### src/rtl/instr_fetch_unit.sv
// ----------------------------------------------------------------------------
// instr_fetch_unit
//
// Fetches one- or two-byte instructions from a byte-wide instruction memory
// and hands them to the controller.
//
// The first (opcode) byte goes to ir. If bit 7 of that byte is set, the
// instruction is long. A second byte is then read, and the target register is
// built as {ir[4:0], byte2}. A short instruction clears the target register.
//
// The program counter advances once per byte fetched and wraps modulo
// 2^ADDR_W. A jump (pc_ld) is accepted only while the unit is idle. If a jump
// and a fetch request arrive in the same idle cycle, both take effect, and the
// fetch reads from the jump target.
//
// Ports
//   clk          in   1       clock, rising edge
//   rst          in   1       asynchronous, active-high reset
//   fetch_req    in   1       fetch the next instruction (sampled in IDLE)
//   pc_ld        in   1       load pc from pc_ld_addr (honoured in IDLE)
//   pc_ld_addr   in   ADDR_W  jump target
//   mem_addr     out  ADDR_W  byte address to instruction memory (always pc)
//   mem_rd       out  1       read strobe, held until mem_ack
//   mem_rdata    in   8       read data, valid while mem_ack=1
//   mem_ack      in   1       read complete (ignored when mem_rd=0)
//   ir           out  8       opcode byte
//   tr           out  ADDR_W  target/address field of long instructions
//   is_long      out  1       ir is a two-byte instruction
//   pc           out  ADDR_W  program counter
//   instr_valid  out  1       one-cycle pulse: ir/tr/is_long are new
//   busy         out  1       high in every state except IDLE
// ----------------------------------------------------------------------------
module instr_fetch_unit #(
  parameter int                 ADDR_W   = 13,
  parameter logic [ADDR_W-1:0]  RESET_PC = '0
) (
  input  logic              clk,
  input  logic              rst,
  input  logic              fetch_req,
  input  logic              pc_ld,
  input  logic [ADDR_W-1:0] pc_ld_addr,
  output logic [ADDR_W-1:0] mem_addr,
  output logic              mem_rd,
  input  logic [7:0]        mem_rdata,
  input  logic              mem_ack,
  output logic [7:0]        ir,
  output logic [ADDR_W-1:0] tr,
  output logic              is_long,
  output logic [ADDR_W-1:0] pc,
  output logic              instr_valid,
  output logic              busy
);

  localparam logic [1:0] S_IDLE  = 2'd0;
  localparam logic [1:0] S_RD0   = 2'd1;
  localparam logic [1:0] S_RD1   = 2'd2;
  localparam logic [1:0] S_VALID = 2'd3;

  logic [1:0]        r_state;
  logic [ADDR_W-1:0] r_pc;
  logic [7:0]        r_ir;
  logic [ADDR_W-1:0] r_tr;
  logic              r_is_long;

  logic [ADDR_W-1:0] w_pc_inc;
  logic [ADDR_W-1:0] w_tr_long;

  // The add is ADDR_W bits wide, so the carry out is dropped and pc wraps.
  assign w_pc_inc  = r_pc + ADDR_W'(1);
  // In RD1, r_ir already holds the opcode byte that was captured in RD0.
  assign w_tr_long = ADDR_W'({r_ir[4:0], mem_rdata});

  // NOTE: every state register is written with <= so that all of them update
  // together at the edge. The asynchronous reset is in the sensitivity list,
  // so the outputs drop immediately without waiting for a clock.
  always_ff @(posedge clk or posedge rst) begin
    if (rst) begin
      r_state   <= S_IDLE;
      r_pc      <= RESET_PC;
      r_ir      <= '0;
      r_tr      <= '0;
      r_is_long <= 1'b0;
    end else begin
      case (r_state)
        S_IDLE: begin
          // A jump and a request in the same cycle are both accepted.
          // RD0 then sees the new pc.
          if (pc_ld)     r_pc    <= pc_ld_addr;
          if (fetch_req) r_state <= S_RD0;
        end
        S_RD0: begin
          if (mem_ack) begin
            r_ir      <= mem_rdata;
            r_pc      <= w_pc_inc;
            r_is_long <= mem_rdata[7];
            if (mem_rdata[7]) begin
              r_state <= S_RD1;
            end else begin
              r_tr    <= '0;
              r_state <= S_VALID;
            end
          end
        end
        S_RD1: begin
          if (mem_ack) begin
            r_tr    <= w_tr_long;
            r_pc    <= w_pc_inc;
            r_state <= S_VALID;
          end
        end
        default: r_state <= S_IDLE;   // S_VALID: one cycle, then back to idle
      endcase
    end
  end

  // The outputs decode directly from the state register, so reset clears them
  // in the same cycle. mem_addr is simply pc, which keeps it stable while the
  // unit waits for an acknowledge.
  assign mem_rd      = (r_state == S_RD0) || (r_state == S_RD1);
  assign mem_addr    = r_pc;
  assign instr_valid = (r_state == S_VALID);
  assign busy        = (r_state != S_IDLE);
  assign pc          = r_pc;
  assign ir          = r_ir;
  assign tr          = r_tr;
  assign is_long     = r_is_long;

endmodule
### config.mk
export PLATFORM = ihp-sg13g2
export DESIGN_NAME = instr_fetch_unit
export DESIGN_NICKNAME = d
export VERILOG_FILES = /design/src/rtl/instr_fetch_unit.sv
export SDC_FILE = /design/constraint.sdc
export NUM_CORES = 1
export LEC_CHECK = 0
export ABC_AREA = 1
export BUFFER_PORTS_ARGS = -buffer_cell sg13g2_buf_4
export CORE_MARGIN = 20
export CORE_UTILIZATION = 43
export DETAILED_ROUTE_END_ITERATION = 8
export GPL_ROUTABILITY_DRIVEN = 0
export GPL_TIMING_DRIVEN = 0
export HOLD_SLACK_MARGIN = 0.08
export PLACE_DENSITY = 0.74
export SETUP_SLACK_MARGIN = 0.05
export SLEW_MARGIN = 20
export SYNTH_ARGS = -nofsm -noshare
export SYNTH_HDL_FRONTEND = slang
export SYNTH_SLANG_ARGS = --single-unit
export TNS_END_PERCENT = 50
### constraint.sdc
create_clock -name clk -period 2.6 [get_ports clk]
set_clock_uncertainty 0.05 [all_clocks]
set_input_delay 0.13 -clock clk [delete_from_list [all_inputs] [get_ports clk]]
set_output_delay 0.13 -clock clk [all_outputs]
set_load 0.02 [all_outputs]
==> flow_summary_export.csv, run 1 <==
group,metric,value,unit
timing,worst_slack,1.05,ns
layout,final_cells,339,
layout,diodes,0,
grt,grt_pass1_vias,1857,
pwr,ir_drop,4.91,mV
clocking,cts_tree,"built",
clocking,post_cts_resized,0,
clocking,cts_root_buf,"buf_4",
worst_setup_path,cpLargestDelayFamily,"simple AND/OR/NAND/NOR gates",
floorplan,io_pins,77,
grt,grt_max_degree,9,
route,initialDrtViolationCount,100,
logic_synthesis,netlist-cell-type-count,16,
worst_setup_path,cp_slowest_stage_delay,0.25,ns
timing,max_freq,644,MHz
grt,antenna_found_initial,0,
logic_synthesis,postSynthCellCount,219,
logic_synthesis,syn-num-nets,245,
layout,multi_input_area,1040,µm²
timing,finalSetupTns,0,ns
worst_hold_path,worstHoldStart,"mem_ack",
layout,syn_to_final_growth,51.7,%
placement,port_buffers,76,
grt,overflow,0,
worst_setup_path,path_cells,"nor2b_1 > nor2_1 > nor2_1 > inv_1 > nand2_1 > inv_1 > buf_2 > buf_1 > a21oi_1 > nor2_1 > a21oi_1",
worst_setup_path,slowest_stage,"dfrbpq_1",
pwr,total_power,2.64,mW
worst_setup_path,cp-start-kind,"flip-flop",
layout,regArea,1760,µm²
logic_synthesis,ys_seq_area_share,55.5,%
worst_setup_path,cp.required,2.65,ns
timing,drv_fanout,0,
floorplan,coreArea,7110,µm²
logic_synthesis,yosysWarnings,1,
route,viasPerCell,5.31,
floorplan,die_height,126,µm
grt,grt_pass1_wl,12700,µm
logic_synthesis,ys_ff_latch,36,
layout,drive_gt1_share,26.5,%
timing,drv_slew,0,
layout,fillCellCount,362,
pwr,leakagePower,179,nW
worst_setup_path,crit_type,"reg2reg",
route,drt_pre_antenna_iters,4,
grt,grtUsageTotal,7.31,%
route,wl_metal4,108,µm
worst_setup_path,critPathArrivalTime,1.60,ns
worst_setup_path,cp-startpoint,"r_state[0]",
timing,layout_min_cycle_time,1.55,ns
clocking,postCtsSetupRepairBufs,0,
placement,place_ws,1.07,ns
floorplan,fp.dieW,126,µm
route,wl_metal2,4430,µm
outcome,status,"completed",
placement,place_inst,308,
logic_synthesis,syn_avg_cell_area,14.5,µm²
route,routed_wl,8150,µm
worst_hold_path,worst_hold_path_type,"in2reg",
timing,finalSetupViolations,0,
clocking,clk_latency,0.22,ns
clocking,cts_sinks,36,
clocking,clock_path_buffers,2,
floorplan,initial_utilization,44.7,%
timing,rsz0062_at_grt,"false",
route,wl_per_cell,24.0,µm
route,antenna_left,0,
layout,layout.nets,363,
timing,fin_hold_ws,0.0925,ns
logic_synthesis,synth_area,3180,µm²
worst_setup_path,cpMostUsedCell,"nor2_1",
timing,fin_crit_sh,59.7,%
floorplan,rows,22,
pwr,powerDensity,546,nW/µm²
worst_setup_path,worstPathMaxFanout,8,
timing,finalHoldViolCount,0,
clocking,cts_hold_buf,18,
timing,slew_headroom,89.5,%
flow_run,maxCapViolations,0,
route,vias,1799,
clocking,cts-htree-levels,3,
timing,worst_pin_slew,0.264,ns
placement,place_hpwl,6270,µm
route,remaining_drc_errors,0,
clocking,cts_made_buffers,9,
floorplan,die-area,15900,µm²
clocking,clk_pin_slew_worst_paths,0.04,ns
worst_setup_path,crit_buf_inv,4,
route,metal3_length,3610,µm
worst_setup_path,endpoint_kind,"flip-flop",
worst_setup_path,worstReg2RegStart,"r_state[0]",
floorplan,taps,0,
worst paths after layout:
kind	slack, ns	cells past startpoint	to
min reg2reg	0.25	2	tr[6]
max reg2reg	1.05	11	mem_addr[2]
min in group asynchronous	0.21	3	mem_addr[9]
max in group asynchronous	1.69	5	ir[5]
min	0.09	3	r_state[0]
max	1.05	11	mem_addr[2]
metal layers:
metal	part of all wire [%]	vias to the layer above	GRT usage, %
Metal1	-	952	-
Metal2	54	816	19.0
Metal3	44	31	11.2
Metal4	1.3	0	0
Metal5	0	-	0
sequential cells by signal, indices dropped and copies added (netlist names):
name,flops
mem_addr,13
tr,13
ir,7
r_state,2
is_long,1
synth_stat cells (all sizes together):
library cell | n | area (µm²)
nand4 | 2 | 21.8
nor2 | 13 | 98.0
o21ai | 31 | 281
nand2 | 45 | 327
nor3 | 2 | 32.7
buf | 20 | 154
dfrbpq | 36 | 1760
nor2b | 1 | 9.07
inv | 41 | 223
a22oi | 8 | 86.8
a21oi | 15 | 136
nand3 | 3 | 27.2
nand2b | 2 | 18.1
area by class of cell:
type                       instances  share of cell area [%]
clock buffer                       9                    2.71
buffer                            20                    3.20
inverter                          41                    4.63
timing repair buffer             107                    30.9
sequential                        36                    36.6
multi-input combinational        122                    21.5
clock inverter                     4                   0.451
per-stage QoR:
step | util [%] | instance area, µm²
6_report | 67.9 | 4820
5_1_grt | 67.9 | 4820
4_1_cts | 67.9 | 4820
2_1_floorplan | - | 3180
3_3_place_gp | 60.3 | 4280
3_5_place_dp | 61.6 | 4380
report_power, final:
part	switching, mW	internal [mW]	total [mW]
sequential	0.131	1.08	1.21
clock	0.132	0.131	0.263
combinational	0.623	0.539	1.16
cells in the final DEF (no fill, tap or decap), types with 3 or more instances in the layout:
master         netlist  routed
a21oi_1             15      15
a22oi_1              8       8
buf_1               18      31
buf_4                1      86
dfrbpq_1            36      36
dlygate4sd3_1        0      18
inv_1               41      45
nand2_1             45      45
nand3_1              3       3
nor2_1              12      12
o21ai_1             31      31
cells by family after synthesis:
group | count (synthesis) | synth area share (%)
simple gates | 68 | 16.8
buf+inv | 61 | 11.9
compound gates | 54 | 15.9
flops | 36 | 55.5
tightest hold or removal path: stages:
cell	delay (ns)
buf_4	0.06
inv_1	0.07
a22oi_1	0.08
(Power assumes the default switching activity.)
==> inputs of run 2 (changes only) <==
Clock period 2.6 ns to 1.5 ns, I/O delays scaled along.
==> run 2 against run 1 <==
- clock power increased by 73%
- setup slack got worse by 0.92 ns
- sequential share of layout area decreased by 1.0 points
- wire length increased by 1.9%
- register-to-register slack got worse by 0.92 ns
- critical path type unchanged
- largest power group unchanged
==> flow_summary_export.csv, run 2 (same netlist as run 1, synthesis figures left out) <==
group,metric,value,unit
layout,layout.nets,374,
placement,place_inst,308,
layout,layout_commonest_cell,"buf_4",
layout,drive_gt1_share,28.3,%
placement,port_buffers,76,
worst_setup_path,cp-startpoint,"mem_addr[1]",
grt,grt_pass1_vias,1904,
placement,place_hpwl,6270,µm
floorplan,io_pins,77,
timing,drv_fanout,0,
pwr,netSwitchingPower,1.56,mW
worst_setup_path,worstReg2RegStart,"mem_addr[1]",
worst_setup_path,cp-start-kind,"flip-flop",
layout,utilization,70.0,%
timing,finalHoldViolCount,0,
timing,rsz0062_at_grt,"false",
grt,overflow,0,
floorplan,coreArea,7110,µm²
timing,max_freq,726,MHz
floorplan,die_height,126,µm
floorplan,taps,0,
route,routed_wl,8300,µm
clocking,cts_made_buffers,9,
clocking,clk_pin_slew_worst_paths,0.04,ns
worst_setup_path,endpoint_kind,"flip-flop",
route,drt_pre_antenna_iters,4,
pwr,p_int,3.08,mW
layout,fillCellCount,347,
timing,worst_pin_slew,0.268,ns
route,viasPerCell,5.24,
grt,grt_pass1_wl,12900,µm
clocking,cts_sinks,36,
timing,fin_crit_sh,91.8,%
route,antenna_left,0,
grt,grtUsageTotal,7.41,%
pwr,combPwrFrac,44.7,%
placement,place_ws,-0.0267,ns
route,initialDrtViolationCount,103,
timing,slew_headroom,89.3,%
pwr,total_power,4.64,mW
layout,final_cells,350,
timing,drv_slew,0,
clocking,cts-htree-levels,3,
flow_run,maxCapViolations,0,
worst_setup_path,critPathArrivalTime,1.44,ns
route,wl_metal4,99,µm
pwr,p_seq_share,45.4,%
clocking,cts_root_buf,"buf_4",
worst_setup_path,crit_type,"reg2reg",
clocking,cts_tree,"built",
route,vias,1833,
pwr,leakagePower,174,nW
timing,fin_hold_ws,0.161,ns
worst_hold_path,worst_hold_path_type,"in2async",
pwr,powerDensity,933,nW/µm²
grt,grt_max_degree,9,
route,wl_metal2,4510,µm
outcome,status,"completed",
floorplan,rows,22,
worst_setup_path,cp.required,1.56,ns
pwr,swShare,33.7,%
layout,final_cell_mix,"buf_4 (86), inv_1 (45), nand2_1 (43)",
floorplan,fp.dieW,126,µm
timing,layout_min_cycle_time,1.38,ns
clocking,clk_latency,0.22,ns
pwr,ir_drop,7.76,mV
route,metal3_length,3690,µm
pwr,clock_power_share,9.8,%
clocking,clock_path_buffers,2,
layout,diodes,0,
timing,worst_slack,0.123,ns
worst_setup_path,worstPathMaxFanout,5,
floorplan,die-area,15900,µm²
route,remaining_drc_errors,0,
floorplan,initial_utilization,44.7,%
timing,finalSetupViolations,0,
grt,antenna_found_initial,0,
route,wl_per_cell,23.7,µm
layout,syn_to_final_growth,56.4,%
## run 2: through the flow
stage | area [µm²] | setup TNS [ns]
after CTS | 4910 | 0
final | 4970 | 0
after floorplan | 3180 | 0
after global placement | 4280 | 0
after global routing | 4970 | 0
after detailed placement | 4380 | -0.0496
## run 2: worst max-delay path, stage by stage (launching register included)
cell and delay (ns):
dfrbpq_1 0.23, nand3_1 0.19, nor3_2 0.13, nand4_1 0.11, buf_2 0.12, nor3_2 0.11
nand3_1 0.12, nand2_1 0.06, nand3_1 0.07, nand2_1 0.05, nand2_1 0.04
## run 2: power groups by stage
stage | sequential [mW] | combinational, mW | clock, mW
global route | 2.15 | 2.26 | 0.504
floorplan | 2.26 | 0.801 | 0
CTS | 2.10 | 2.05 | 0.468
global placement | 2.10 | 1.91 | 0
detailed placement | 2.11 | 2.00 | 0
finish | 2.11 | 2.08 | 0.456
## run 2: cell type report
| type | count | area [µm²] | area share (%) |
|---|---|---|---|
| Clock buffer | 9 | 131 | 2.63 |
| Multi-Input combinational cell | 122 | 1050 | 21.2 |
| Timing Repair Buffer | 118 | 1620 | 32.6 |
| Inverter | 41 | 223 | 4.49 |
| Clock inverter | 4 | 21.8 | 0.438 |
| Sequential cell | 36 | 1770 | 35.5 |
| Buffer | 20 | 154 | 3.10 |
## run 2: worst paths after layout
check,endpoint,slack [ns],cells after the start
min reg2reg,tr[6],0.25,2
min in group clk,mem_addr[4],0.21,6
max in group asynchronous,ir[5],0.64,5
max,mem_addr[12],0.12,10
min,mem_addr[9],0.16,3
max reg2reg,mem_addr[12],0.12,10
## run 2: what timing repair did
item,in CTS,in global routing
setup buffers,0,6
pin swaps,0,0
setup endpoints to repair,12,18
hold buffers,23,0
endpoints found under the hold margin,30,0
gates resized for setup,2,6
## run 2: routing by layer
layer	part of all wire, %	track usage, %
Metal5	0	0
Metal4	1.2	0
Metal3	44	11.4
Metal2	54	19.3
==> inputs of run 3 (changes only) <==
Settings changed: CORE_MARGIN 20 to 24, SLEW_MARGIN 20 to 10.
==> run 3 against run 2 <==
- sequential power barely moved
- clock-buffer cell count stayed put
- core utilization fell by 0.90 points
- setup slack improved by 0.0039 ns
- power is 1.2% lower
- non-clock buffer count shrank 4
- critical endpoint is now mem_addr[1]
==> flow_summary_export.csv, run 3 (same netlist as run 1, synthesis figures left out) <==
group,metric,value,unit
worst_setup_path,worstSetupEndpoint,"mem_addr[1]",
worst_setup_path,path_depth,11,
layout,final_cell_mix,"buf_4 (86), inv_1 (45), nand2_1 (43)",
timing,slew_headroom,90.9,%
worst_setup_path,cpLargestDelayFamily,"simple AND/OR/NAND/NOR gates",
grt,antenna_found_initial,0,
timing,drv_slew,0,
worst_setup_path,slowest_stage,"dfrbpq_1",
worst_setup_path,worstReg2RegStart,"r_state[0]",
worst_hold_path,worst_hold_path_type,"in2async",
layout,drive_gt1_share,28.0,%
floorplan,initial_utilization,44.5,%
route,drt_pre_antenna_iters,4,
placement,place_ws,0.00917,ns
outcome,status,"completed",
grt,grt_pass1_wl,12200,µm
floorplan,die_height,134,µm
worst_setup_path,cp-startpoint,"r_state[0]",
grt,grtUsageTotal,6.37,%
route,antenna_left,0,
pwr,clock_power_share,9.7,%
worst_setup_path,regToRegEndpoint,"mem_addr[1]",
grt,grt_max_degree,9,
timing,worst_pin_slew,0.229,ns
layout,syn_to_final_growth,55.3,%
worst_setup_path,cpMostUsedCell,"nor2_1",
placement,place_hpwl,6370,µm
timing,finalSetupTns,0,ns
floorplan,rows,22,
flow_run,maxCapViolations,0,
floorplan,fp.dieW,134,µm
clocking,cts_tree,"built",
clocking,clock_path_buffers,2,
worst_setup_path,critPathArrivalTime,1.42,ns
clocking,cts_made_buffers,9,
layout,diodes,0,
timing,worst_slack,0.127,ns
clocking,cts_root_buf,"buf_4",
route,routed_wl,8110,µm
layout,final_cells,346,
worst_setup_path,path_cells,"nor2b_2 > nor2_1 > nor2_1 > inv_1 > nand2_2 > inv_1 > buf_2 > buf_2 > a21oi_1 > nor2_1 > a21oi_1",
worst_setup_path,r2r.worst_path.cells,11,
worst_setup_path,cp-start-kind,"flip-flop",
floorplan,io_pins,77,
pwr,powerDensity,928,nW/µm²
pwr,p_seq_share,45.9,%
pwr,netSwitchingPower,1.52,mW
floorplan,taps,0,
clocking,clk_pin_slew_worst_paths,0.04,ns
route,viasPerCell,5.05,
layout,fillCellCount,348,
pwr,leakagePower,181,nW
worst_setup_path,reg2reg_setup_slack,0.13,ns
worst_setup_path,cp_slowest_stage_delay,0.24,ns
clocking,cts_sinks,36,
worst_setup_path,worstPathMaxFanout,8,
clocking,clk_latency,0.22,ns
worst_setup_path,endpoint_kind,"flip-flop",
worst_setup_path,crit_buf_inv,4,
timing,rsz0062_at_grt,"true",
clocking,cts-htree-levels,3,
layout,utilization,69.1,%
timing,layout_min_cycle_time,1.37,ns
grt,grt_pass1_vias,1827,
route,remaining_drc_errors,0,
floorplan,coreArea,7150,µm²
layout,layout.nets,370,
grt,overflow,0,
worst_setup_path,cp.required,1.55,ns
route,wl_per_cell,23.5,µm
pwr,combPwrFrac,44.4,%
timing,fin_crit_sh,91.5,%
pwr,ir_drop,7.37,mV
route,vias,1747,
layout,layout_commonest_cell,"buf_4",
timing,finalHoldViolCount,0,
placement,place_inst,308,
floorplan,die-area,18000,µm²
route,initialDrtViolationCount,81,
timing,max_freq,729,MHz
placement,port_buffers,76,
pwr,p_int,3.06,mW
timing,finalSetupViolations,0,
worst_setup_path,crit_type,"reg2reg",
timing,drv_fanout,0,
pwr,swShare,33.3,%
==> run 3: cell count changes in the layout (fill, tap and decap cells not counted), sizes merged <==
cell	before	now
buf	124	120
==> run 3: through the flow <==
step	power, mW	cell area, µm²	hold WS [ns]
floorplan	3.07	3180	0.127
global placement	4.03	4280	0.199
detailed placement	4.11	4380	0.205
CTS	4.60	4910	0.127
global route	4.88	4940	0.127
finish	4.58	4940	0.131
==> run 3: how the worst min path moves through the flow <==
stage | start | to | slack [ns] | cells after the start
finish | rst | mem_addr[5] | 0.13 | 3
global route | rst | mem_addr[5] | 0.13 | 3
CTS | rst | mem_addr[6] | 0.13 | 3
global placement | pc_ld_addr[2] | mem_addr[2] | 0.20 | 3
floorplan | mem_rdata[7] | tr[7] | 0.13 | 2
detailed placement | pc_ld_addr[5] | mem_addr[5] | 0.21 | 3
==> run 3: what timing repair did <==
| action | in CTS | in global routing |
|---|---|---|
| resized for setup | 1 | 5 |
| setup buffers | 0 | 2 |
| hold buffers | 23 | 0 |
| hold endpoints to repair | 30 | 0 |
| endpoints found under the setup margin | 7 | 19 |
| gates cloned | 0 | 0 |
| pin swaps | 0 | 0 |
==> run 3: cell type report <==
cell class / count / area, µm² / share of cell area [%]
sequential: 36 / 1760 / 35.7
buffer: 20 / 154 / 3.12
clock buffer: 9 / 131 / 2.65
timing repair buffer: 114 / 1590 / 32.3
clock inverter: 4 / 21.8 / 0.441
multi-input combinational: 122 / 1050 / 21.2
inverter: 41 / 223 / 4.52
==> run 3: layer usage <==
metal,wire length (µm),global-route usage (%),vias up
Metal5,8,0,-
Metal4,121,0,2
Metal3,3700,10.3,25
Metal2,4290,15.8,757
Metal1,-,-,963
==> run 3: power groups by stage <==
stage	Combinational [mW]	Clock [mW]	Sequential, mW
2_1_floorplan	0.801	0	2.26
3_5_place_dp	2.00	0	2.11
3_3_place_gp	1.93	0	2.11
6_report	2.04	0.445	2.10
5_1_grt	2.23	0.494	2.15
4_1_cts	2.04	0.456	2.10
==> run 3: tightest hold or removal path, cell delays in order <==
cell and delay (ns):
buf_4 0.06, inv_1 0.03, buf_1 0.12
